**config.mk**
```make
export PLATFORM = asap7
export DESIGN_NAME = logic_operand_stage
export DESIGN_NICKNAME = d
export VERILOG_FILES = /design/src/rtl/logic_operand_stage.sv
export SDC_FILE = /design/constraint.sdc
export NUM_CORES = 1
export LEC_CHECK = 0
export BUFFER_PORTS_ARGS = -buffer_cell BUFx2_ASAP7_75t_R
export CORE_MARGIN = 1.5
export CORE_UTILIZATION = 23
export CORNER = TC
export CTS_CLUSTER_DIAMETER = 15
export DETAILED_ROUTE_END_ITERATION = 10
export GPL_TIMING_DRIVEN = 0
export PLACE_DENSITY = 0.48
export SETUP_SLACK_MARGIN = 20.0
export SLEW_MARGIN = 25
export SYNTH_ARGS = -nofsm -noshare
export SYNTH_HDL_FRONTEND = slang
export SYNTH_SLANG_ARGS = --single-unit
```
**constraint.sdc**
```tcl
# times in ps, capacitances in fF
create_clock -name clk -period 360 [get_ports clk]
set_clock_uncertainty 10 [all_clocks]
set_input_delay 108 -clock clk [delete_from_list [all_inputs] [get_ports clk]]
set_output_delay 108 -clock clk [all_outputs]
set_load 5 [all_outputs]
```
**src/rtl/logic_operand_stage.sv**
```systemverilog
// Operand FIFO feeding an external combinational logic unit, with a registered
// result stage under valid/ready handshake and a wrapping hand-off counter.
module logic_operand_stage #(
    parameter int DEPTH = 4,
    parameter int WIDTH = 32
) (
    input  logic                     clk,
    input  logic                     rst,
    input  logic                     in_valid,
    output logic                     in_ready,
    input  logic [WIDTH-1:0]         in_a,
    input  logic [WIDTH-1:0]         in_b,
    output logic [WIDTH-1:0]         lu_a,
    output logic [WIDTH-1:0]         lu_b,
    input  logic [WIDTH-1:0]         lu_out,
    output logic                     res_valid,
    input  logic                     res_ready,
    output logic [WIDTH-1:0]         res_data,
    output logic                     res_zero,
    output logic [$clog2(DEPTH):0]   count,
    output logic [15:0]              done_cnt
);
    localparam int AW = $clog2(DEPTH);
    localparam logic [AW:0] FULL = (AW+1)'(DEPTH);

    typedef struct packed {
        logic [WIDTH-1:0] a;
        logic [WIDTH-1:0] b;
    } pair_t;

    pair_t         mem [DEPTH];
    logic [AW-1:0] wptr, rptr;
    logic          push, pop, can_load, res_fire;

    // No bypass: a full FIFO refuses input even when the head pops this cycle.
    assign in_ready = (count < FULL);
    assign push     = in_valid && in_ready;
    assign can_load = (count != '0) && (!res_valid || res_ready);
    assign pop      = can_load;
    assign res_fire = res_valid && res_ready;

    assign lu_a = (count != '0) ? mem[rptr].a : '0;
    assign lu_b = (count != '0) ? mem[rptr].b : '0;

    always_ff @(posedge clk) begin
        if (push)
            mem[wptr] <= '{a: in_a, b: in_b};
    end

    always_ff @(posedge clk) begin
        if (rst) begin
            wptr  <= '0;
            rptr  <= '0;
            count <= '0;
        end else begin
            if (push)
                wptr <= wptr + AW'(1);
            if (pop)
                rptr <= rptr + AW'(1);
            count <= count + {{AW{1'b0}}, push} - {{AW{1'b0}}, pop};
        end
    end

    // Reload takes priority over clearing, so back-to-back results keep valid high.
    always_ff @(posedge clk) begin
        if (rst) begin
            res_valid <= 1'b0;
            res_data  <= '0;
            res_zero  <= 1'b1;
            done_cnt  <= '0;
        end else begin
            if (can_load) begin
                res_valid <= 1'b1;
                res_data  <= lu_out;
                res_zero  <= (lu_out == '0);
            end else if (res_fire) begin
                res_valid <= 1'b0;
            end
            if (res_fire)
                done_cnt <= done_cnt + 16'd1;
        end
    end
endmodule
```
-- Yosys cells after proc, flatten, opt, wreduce, memory -nomap -nowiden
Memories as Yosys holds them, arrays and structs flattened. A register that Yosys moved wholly into a read port is not among the register bits.
Index checks and enable logic that the tools add are counted.
Widths: inputs -> output; s select.
- order comparisons: 1
- add/subtract/negate cells: 5
- reduce and logical (&&, ||, !) cells: 8
- muxes and demuxes: 8
- operators by type and width (operator ; count):
    $mux 32 ; 2
    $logic_not 32->1 ; 1
    $add 16x1->16 const B ; 1
    $add 2x1->2 const B ; 2
    $mux 1 ; 4
    $mux 2 ; 2
    $add 3x1->3 ; 1
    $logic_and 1x1->1 ; 3
    $lt 3x3->1 const B ; 1
    $reduce_bool 3->1 ; 1
    $sub 3x1->3 ; 1
    $reduce_bool 2->1 ; 1
    $logic_not 1->1 ; 1
    $logic_or 1x1->1 ; 1
- input bits: 100
- bits in writable memories: 256
- bits in registers: 57
- logic and storage cells: 30
- memories kept: 1
- memories (memory ; words ; bits a word ; read ports ; clocked after memory_dff ; wr ports ; RTL line ; text):
    mem ; 4 ; 64 ; 1 ; 1 ; 1 ; 31 ; pair_t mem [DEPTH];

-- Depth between registers and ports, before layout
Gate-level depths: netlist of the first run.
- word-level depth: 5
- mapped depth: 9
- mapped depth without buffers: 7

-- Worst setup path before layout of the first run
Ideal clock, no wire load.
- path type: register to output
- from: register count[2]
- to: output lu_a[10]
- arrival: 252.5 ps
- buffers on the path: 3
- cell stages (with the launch flop): 6
- required time: 242.0 ps
- path slack: -10.5 ps
- cell sequence: DFFHQNx1 > BUFx3 > NAND3x1 > BUFx2 > BUFx2 > OA21x2
- cells in the longest elaborated chain, start to end: 2
- ends and longest elaborated chain (item ; RTL line ; text):
    start, declared ; 20 ; output logic [$clog2(DEPTH):0] count,
    start signal, assigned ; 60 ; count <= count + {{AW{1'b0}}, push} - {{AW{1'b0}}, pop};
    $reduce_bool 3->1 ; 42 ; assign lu_a = (count != '0) ? mem[rptr].a : '0;
    $mux 32 ; 42 ;
    end, declared ; 13 ; output logic [WIDTH-1:0] lu_a,
No other way between the ends.

==> results of run 1 <==
[how the worst max path moves through the flow]
stage,start,depth (start not counted),to
2_1_floorplan,count[2]$_SDFF_PP0_,5,lu_a[10]
3_3_place_gp,register,7,lu_b[31]
3_5_place_dp,register,7,lu_b[31]
4_1_cts,register,5,lu_a[23]
5_1_grt,register,7,lu_b[1]
6_report,register,7,lu_b[1]
[power by group]
part | switching (mW) | internal [mW] | total (mW)
clock network | 0.388 | 0.506 | 0.893
registers | 0.346 | 1.93 | 2.27
logic | 1.52 | 1.74 | 3.25
[cells by family after synthesis]
family | Yosys count
AOI/OAI and AO/OA | 536
and+or+nand+nor | 458
adders and majority gates | 2
buffers and inverters | 313
xor gates and xnor gates | 4
DFF | 315
[critical path: cells and delay by family, from the launching register on]
family                 cells  cell delay (ps)
AO/OA/AOI/OAI              2               64
buffers and inverters      4               97
flip-flops                 1               59
AND/OR/NAND/NOR            1                7
[cell usage in the layout (no fill, tap or decap), types with 18 or more instances in the layout]
cell type and instances:
AO21x1 233, BUFx16f 18, BUFx2 210, BUFx3 48, BUFx6f 82, DFFHQNx1 312
INVx1 181, NAND2x1 194, NOR2x1 202, OA211x2 162, OA21x2 134
[synth_stat cells]
| master | number |
|---|---|
| OR4x2 | 3 |
| AOI21x1 | 1 |
| FAx1 | 1 |
| MAJx2 | 1 |
| AOI211x1 | 1 |
| OR4x1 | 9 |
| BUFx2 | 104 |
| OR3x1 | 7 |
| NOR2x1 | 202 |
| AND2x2 | 6 |
| OR2x4 | 1 |
| NAND2x1 | 196 |
| NAND3x1 | 1 |
| OR5x1 | 7 |
| XOR2x2 | 1 |
| INVx1 | 188 |
| AO21x1 | 233 |
| AND4x1 | 4 |
| DFFHQNx1 | 315 |
| NOR3x1 | 2 |
| OA211x2 | 162 |
| BUFx3 | 19 |
| AO31x2 | 1 |
| AND5x1 | 1 |
| OR2x2 | 4 |
| OA21x2 | 134 |
| OAI21x1 | 4 |
| XNOR2x2 | 3 |
| AND3x1 | 15 |
| BUFx6f | 2 |
[registers in the layout, summed over array words and instances, names as in the netlist, named ones only]
signal / cells
res_valid: 1
rptr: 2
count: 3
res_data: 32
mem: 256
done_cnt: 16
res_zero: 1
wptr: 2
[metal layers]
| metal | share of wire (%) | routed length (µm) |
|---|---|---|
| M7 | 0 | 0 |
| M6 | 0 | 0 |
| M5 | 3.9 | 227 |
| M4 | 9.7 | 570 |
| M3 | 44 | 2590 |
| M2 | 42 | 2470 |
[what timing repair did]
action,4_1_cts,5_1_grt
resized for setup,216,117
endpoints found under the setup margin,71,73
pin swaps,2,3
setup buffers,8,7
gates cloned,2,2
[cell type report]
type,count,area (µm²),area share [%]
repair buffers,236,22.8,9.16
inverters,188,8.38,3.36
flip-flops and latches,315,91.9,36.8
well taps,276,8.05,3.23
multi-input cells,1000,96.0,38.5
clock inverters,4,0.365,0.146
clock buffers,32,8.59,3.44
plain buffers,124,13.4,5.38
[per-stage QoR]
step	TNS (ps)	setup slack, ps	hold slack, ps	area, µm²
global placement	-2342	-43.0	57.0	230
finish	-5112	-84.0	31.3	250
detailed placement	-2181	-41.0	57.4	230
global route	-5970	-97.3	25.7	250
CTS	-5597	-93.6	27.2	246
floorplan	0	20.1	55.9	206
==> impl_metrics.csv, run 1 <==
group,metric,value,unit
critical_path,crit_path_max_incr_delay,59,ps
power,power_density,25700,nW/µm²
yosys,synth_seq_cells,315,
power,leakage,230,nW
cts,path_clk_slew,17,ps
cts,cts_buffers,20,
power,p_total,6.42,mW
global_route,grt_overflow,0,
floorplanning,dieArea,1080,µm²
routing,vias_per_cell,6.94,
cts,tritoncts,"built",
critical_path,cp_cell_sequence,"BUFx6f > BUFx12f > BUFx12f > NAND2x2 > OA211x2 > OA21x2 > BUFx6f",
global_route,busiest_layer,"M2",
yosys,yosys.area.top_type_share,44.7,%
outcome,status,"finished with violations",
yosys,synth_area_leaders,"DFFHQNx1 (45%), AO21x1 (9.9%), OA211x2 (9.2%)",
timing,tightest_slew,68.2,ps
place,portBuffers,217,
floorplanning,initial_core_util,23.2,%
timing,fin_ws,-84.0,ps
finish,nNetsFinal,1986,
routing,wl,5860,µm
hold_path,hold_depth,2,
floorplanning,coreArea,887,µm²
critical_path,cp-start-kind,"register",
critical_path,reg2reg_slack,33,ps
finish,nFillCells,4040,
timing,hold_viol,0,
hold_path,hp-class,"input port to register",
critical_path,worstReg2RegStart,"count[2]$_SDFF_PP0_",
cts,clk_latency,93,ps
critical_path,r2r_end,"mem[3][7]$_DFFE_PP_",
finish,drive_above_1_share,38.2,%
timing,clock.fmax,2250,MHz
critical_path,crit_type,"register to output port",
critical_path,reg2reg_depth,8,
routing,wire_per_inst,2.69,µm
yosys,yosysWarningCount,1,
cts,cts.path.max_buffers,3,
timing,rsz0062_at_grt,"true",
finish,area_growth,21.5,%
finish,fin_util,28.1,%
routing,ant_nets,0,
floorplanning,fp-row-count,110,
yosys,synth-compound-area-share,26.3,%
finish,fin_cells,2175,
cts,root_buffer,"BUFx8",
critical_path,cp.arrival,326,ps
global_route,grt_pass1_wl,8450,µm
place,dpl.hpwl,4290,µm
critical_path,worstSetupEndpointType,"output port",
hold_path,hold_end,"mem[2][62]$_DFFE_PP_",
place,dp_cells,2121,
routing,drt_first_pass_iters,4,
cts,hold_buffers,0,
global_route,grtUsageTotal,6.29,%
timing,setup_viol,64,
floorplanning,io_pins,218,
timing,drv_slew,0,
yosys,synth_comb_area_leader,"compound AO/OA/AOI/OAI gates",
yosys,synthAdderAreaFrac,0.163,%
routing,vias,15093,
outcome,failed_checks,"setup timing",
yosys,synthXorXnorAreaFrac,0.312,%
yosys,yosysSeqAreaShare,44.7,%
yosys,synth_cell_type_count,30,
global_route,grt_util_m4,2.31,%
yosys,synthesis.nets,1729,
finish,num_antenna_cells,0,
global_route,grt_max_degree,23,
timing,period_needed,444,ps
cts,htree_levels,1,
critical_path,path_max_fanout,8,
floorplanning,fp.dieW,32.9,µm
routing,drc,0,
timing,fin_crit_sh,123,%
routing,drt_iter0_markers,309,
yosys,yosys.area_share.simple,19.9,%
yosys,synth_area_per_cell,0.126,µm²
yosys,synth_area,205,µm²
yosys,netlist_instances,1628,
run,cap_viol_max_count,0,
place,gp_congestion,0.544,
hold_path,min_from,"in_a[30]",
global_route,grtUsagem3,11.8,%
global_route,grt_pass1_vias,13913,
critical_path,cp_slowest_cell,"DFFHQNx1",
yosys,yosysTopAreaCell,"DFFHQNx1",
critical_path,required,242,ps
timing,relSlewSlack,78.7,%
global_route,m2_usage,15.1,%
cts,cts.sinks,315,
power,vdd_drop_max,5.02,mV
floorplanning,die_h,32.9,µm
Note: power is estimated with default switching activity, not from simulation.
==> run 2, diff against run 1 <==
- CORE_ASPECT_RATIO: default -> 0.9
==> run 2 against run 1 <==
Net effect:
- critical endpoint is now lu_a[21]
- global-route usage is 0.13 points higher
- the flow still finishes with violations (setup timing)
- critical path type unchanged
- non-clock buffer count is 1 higher
- flip-flop and latch count stayed put
- register-to-register slack hardly changed
- cell count is 0.60% lower
- first-iteration DRC count is 13% lower
- hold slack worse by 0.52 ps
- die area hardly changed
- utilization is 0.062 points higher
==> impl_metrics.csv, run 2 (synthesized netlist as in run 1, its figures left out) <==
group,metric,value,unit
outcome,status,"finished with violations",
outcome,failed_checks,"setup timing",
routing,wl_m3,2690,µm
place,gp_congestion,0.538,
power,power.share.combinational,51.2,%
routing,drt_iter0_markers,270,
place,place_area,229,µm²
routing,wl_m2,2520,µm
cts,root_buffer,"BUFx8",
power,p_sw,2.27,mW
timing,fin_ws,-79.5,ps
critical_path,reg2reg_depth,8,
timing,drv_slew,0,
power,leakage,230,nW
power,seq_power_share,35.4,%
floorplanning,initial_core_util,23.2,%
finish,layout_commonest_cell,"DFFHQNx1",
floorplanning,coreArea,884,µm²
global_route,grt_pass1_wl,8590,µm
routing,vias_per_cell,7.04,
floorplanning,fp-row-count,104,
power,netSwitchingFraction,35.4,%
place,dpl.hpwl,4300,µm
timing,fin_crit_sh,122,%
routing,top_layer_used,"M5",
timing,hold_viol,0,
critical_path,required,242,ps
routing,wire_per_inst,2.78,µm
finish,final_cell_mix,"DFFHQNx1 (311), AO21x1 (233), BUFx2 (211), NOR2x1 (202), NAND2x1 (194)",
floorplanning,io_pins,218,
cts,cts.path.max_buffers,3,
floorplanning,fp.dieW,34.5,µm
finish,fin_area,249,µm²
place,portBuffers,217,
floorplanning,dieArea,1080,µm²
finish,regArea,91.9,µm²
hold_path,hp-class,"input port to register",
cts,hold_buffers,0,
routing,vias,15229,
hold_path,hold_end,"mem[2][30]$_DFFE_PP_",
place,preCtsSetupSlack,-40.3,ps
finish,multi_input_area,96.0,µm²
finish,top_regs,"mem (256), res_data (32), done_cnt (16)",
critical_path,worstSetupEndpointType,"output port",
hold_path,min_from,"in_b[30]",
routing,ant_nets,0,
place,dp_cells,2106,
timing,period_needed,440,ps
global_route,grt_pass1_vias,14125,
power,power_density,25800,nW/µm²
critical_path,crit_type,"register to output port",
finish,nNetsFinal,1988,
critical_path,cp-start-kind,"register",
cts,clk_latency,93,ps
cts,cts_buffers,20,
routing,m4_length,495,µm
cts,tritoncts,"built",
critical_path,r2r_end,"mem[1][11]$_DFFE_PP_",
cts,cts.sinks,315,
hold_path,hold_depth,2,
critical_path,cp.arrival,322,ps
timing,tightest_slew,71.0,ps
timing,clock.fmax,2280,MHz
finish,largest_register_ffs,256,
finish,drive_above_1_share,38.4,%
timing,rsz0062_at_grt,"true",
global_route,grt_max_degree,24,
critical_path,reg2reg_slack,33,ps
global_route,grt_overflow,0,
finish,top_register,"mem",
power,power.clock.fraction,13.4,%
critical_path,path_max_fanout,10,
run,cap_viol_max_count,0,
finish,num_antenna_cells,0,
power,vdd_drop_max,5.15,mV
critical_path,worstReg2RegStart,"count[2]$_SDFF_PP0_",
finish,nFillCells,3983,
timing,relSlewSlack,77.8,%
routing,wl,6000,µm
finish,area_growth,21.4,%
finish,fin_cells,2162,
floorplanning,die_h,31.3,µm
cts,htree_levels,1,
power,internal_power,4.15,mW
timing,setup_viol,64,
routing,drt_first_pass_iters,4,
global_route,grtUsageTotal,6.42,%
cts,path_clk_slew,20,ps
routing,drc,0,
run 2: per-stage QoR:
step	power [mW]	utilization, %	hold WS, ps	setup TNS [ps]
finish	6.42	28.2	30.7	-4705
global route	6.66	28.2	22.4	-5678
CTS	6.34	27.8	24.7	-5272
detailed placement	5.19	25.9	57.3	-2093
global placement	5.17	25.9	57.5	-2235
floorplan	4.59	-	55.9	0
run 2: worst max-delay path by stage:
stage | startpoint | end | slack [ps] | cells after the start
2_1_floorplan | count[2]$_SDFF_PP0_ | lu_a[10] | 20 | 5
3_3_place_gp | register | lu_b[4] | -42 | 7
3_5_place_dp | register | lu_b[4] | -40 | 7
4_1_cts | register | lu_b[0] | -86 | 5
5_1_grt | register | lu_b[23] | -94 | 7
6_report | register | lu_a[21] | -80 | 7
run 2: timing repair:
action | in CTS | in global routing
setup buffers | 11 | 5
cloned | 2 | 3
hold endpoints to repair | 0 | 0
setup endpoints to repair | 72 | 72
resized for setup | 235 | 110
pin swaps | 1 | 3
run 2: power by group through the flow:
stage	sequential, mW	combinational, mW	clock [mW]
global route	2.30	3.45	0.907
global placement	2.30	2.87	0
finish	2.27	3.29	0.862
CTS	2.27	3.19	0.877
detailed placement	2.31	2.88	0
floorplan	2.28	2.31	0
run 2: cell type report:
type	instances	share of cell area (%)
repair buffers	237	9.14
clock inverters	6	0.246
flip-flops and latches	315	36.9
multi-input cells	1000	38.5
repair inverters	1	0.0234
inverters	188	3.37
plain buffers	124	5.64
clock buffers	30	3.15
well taps	261	3.05
run 2: worst max-delay path: stages, from the launching register on:
cell and delay, ps:
DFFHQNx1 54, BUFx6f 25, BUFx12f 23, BUFx12f 23, NAND2x1 9, OA211x2 35
OA21x2 28, BUFx6f 22
run 2: metal layers:
layer | GRT usage (%) | vias up
M6 | 0 | 0
M3 | 12.4 | 793
M5 | 1.86 | 0
M7 | 0 | -
M2 | 15.2 | 8378
M1 | - | 5880
M4 | 1.91 | 178
==> run 3, diff against run 2 <==
- CORE_MARGIN: 1.5 -> default
- clock period: 360 -> 510 ps (I/O delays scaled with it)
==> run 3 against run 2 <==
Net effect:
- the run now ends clean
- cell count decreased by 0.56%
- die area decreased by 6.0%
- sequential power decreased by 30%
- global-route usage increased by 0.25 points
- via count decreased by 1.3%
- clock power decreased by 31%
- routed wire length decreased by 3.3%
- non-clock buffer count decreased by 10
- final area decreased by 1.8%
- clock-buffer cell count increased by 4
- power decreased by 31%
- critical endpoint is now lu_a[1]
- largest cell class unchanged
==> impl_metrics.csv, run 3 (synthesized netlist as in run 1, its figures left out) <==
group,metric,value,unit
finish,area_growth,19.2,%
critical_path,cp.arrival,317,ps
critical_path,worst-path-buf-inv,4,
timing,tightest_slew,69.9,ps
routing,drt_iter0_markers,285,
critical_path,cp-start-kind,"register",
critical_path,reg2reg_slack,205,ps
power,internal_power,2.85,mW
global_route,grt_max_degree,22,
routing,wl_m3,2590,µm
cts,cts.path.max_buffers,3,
timing,setup_viol,0,
finish,final_cell_mix,"DFFHQNx1 (313), AO21x1 (233), BUFx2 (229), NOR2x1 (202), NAND2x1 (196)",
outcome,status,"finished, final reports clean",
global_route,grt_overflow,0,
finish,fin_cells,2150,
finish,top_regs,"mem (256), res_data (32), done_cnt (16)",
timing,hold_viol,0,
place,dpl.hpwl,4170,µm
timing,rsz0062_at_grt,"true",
power,seq_power_share,36.4,%
cts,tritoncts,"built",
cts,path_clk_slew,18,ps
routing,wl,5800,µm
floorplanning,io_pins,218,
global_route,grtUsageTotal,6.67,%
power,vdd_drop_max,3.63,mV
hold_path,min_from,"mem[1][11]$_DFFE_PP_",
timing,period_needed,480,ps
power,power.share.combinational,50.1,%
place,portBuffers,217,
floorplanning,fp-row-count,104,
critical_path,worstReg2RegStart,"count[2]$_SDFF_PP0_",
floorplanning,initial_core_util,23.3,%
cts,cts_buffers,20,
timing,whs,57.6,ps
floorplanning,coreArea,882,µm²
floorplanning,fp.dieW,33.5,µm
hold_path,hp-class,"register to register",
global_route,grt_pass1_vias,13902,
place,place_area,229,µm²
critical_path,worstSetupEndpointType,"output port",
finish,fin_util,27.7,%
place,dp_cells,2106,
cts,hold_buffers,0,
place,gp_congestion,0.551,
power,power_density,18000,nW/µm²
finish,num_antenna_cells,0,
timing,clock.fmax,2080,MHz
power,leakage,219,nW
routing,m4_length,444,µm
timing,fin_tns_setup,0,ps
power,netSwitchingFraction,35.5,%
routing,wl_m2,2500,µm
floorplanning,die_h,30.3,µm
routing,drc,0,
finish,layout_commonest_cell,"DFFHQNx1",
finish,largest_register_ffs,256,
critical_path,cp_slowest_cell,"DFFHQNx1",
cts,htree_levels,1,
critical_path,required,347,ps
floorplanning,dieArea,1020,µm²
critical_path,path_max_fanout,11,
timing,drv_slew,0,
routing,ant_nets,0,
hold_path,hold_depth,2,
routing,drt_first_pass_iters,4,
finish,fin_area,245,µm²
power,power.clock.fraction,13.5,%
critical_path,crit_path_max_incr_delay,53,ps
hold_path,hold_end,"mem[1][11]$_DFFE_PP_",
routing,wire_per_inst,2.70,µm
routing,vias_per_cell,6.99,
run,cap_viol_max_count,0,
timing,relSlewSlack,78.2,%
critical_path,reg2reg_depth,7,
timing,fin_crit_sh,94.2,%
cts,root_buffer,"BUFx8",
finish,nNetsFinal,1977,
critical_path,crit_type,"register to output port",
critical_path,r2r_end,"mem[1][56]$_DFFE_PP_",
cts,clk_latency,91,ps
finish,drive_above_1_share,37.4,%
cts,cts.sinks,315,
global_route,grt_pass1_wl,8390,µm
routing,top_layer_used,"M5",
critical_path,critPathTopFamily,"buffers and inverters",
critical_path,cp_cell_sequence,"BUFx6f > BUFx12f > BUFx3 > OA211x2 > OA21x2 > BUFx2",
power,p_sw,1.56,mW
routing,vias,15037,
finish,top_register,"mem",
[run 3: cell types whose count changed in the layout (fill, tap and decap cells not counted), moves of 8 or more]
cell / before / now
BUFx3: 44 / 63
INVx1: 179 / 187
BUFx6f: 87 / 22
BUFx4f: 6 / 26
BUFx2: 211 / 229
INVx2: 8 / 0
[run 3: what timing repair did]
item,CTS,global route
cloned,1,2
endpoints found under the setup margin,64,63
gates resized for setup,118,105
setup buffers,4,2
pin swaps,1,1
[run 3: power groups by stage]
stage                     logic, mW  clock network (mW)  registers, mW
final                          2.21               0.596           1.60
after detailed placement       2.02                   0           1.63
after CTS                      2.12               0.607           1.61
after floorplan                1.62                   0           1.61
after global placement         2.01                   0           1.62
after global routing           2.32               0.627           1.62
[run 3: cell type report]
cell class                 count  area (µm²)
fill                        3966         638
multi-input combinational   1000        95.9
sequential                   315        91.9
timing repair buffer         226        18.8
buffer                       125        14.1
inverter                     188        8.25
clock buffer                  34        8.18
tap                          261        7.61
clock inverter                 1       0.117
[run 3: worst max-delay path by stage]
stage | to | slack (ps) | cells past startpoint
floorplan | lu_a[10] | 94 | 5
global placement | lu_b[3] | 44 | 6
detailed placement | lu_b[3] | 45 | 5
CTS | lu_b[3] | 19 | 5
global route | lu_b[22] | 14 | 6
finish | lu_a[1] | 30 | 6
[run 3: metal layers]
layer / vias to the layer above / global-route usage, %
M1: 5858 / -
M7: - / 0
M3: 757 / 12.6
M5: 0 / 2.08
M2: 8248 / 16.3
M6: 0 / 0
M4: 174 / 1.73
[run 3: worst register-to-register path, stage by stage (launching register included)]
cell,delay [ps]
DFFHQNx1,57
BUFx6f,25
NAND2x1,14
OR3x1,37
BUFx2,42
BUFx2,55
NAND2x1,24
OA21x2,24
[run 3: through the flow]
stage               setup slack, ps  power (mW)
finish                         29.8        4.41
global route                   13.8        4.57
CTS                            19.0        4.33
detailed placement             44.5        3.65
global placement               44.2        3.63
floorplan                      94.5        3.23
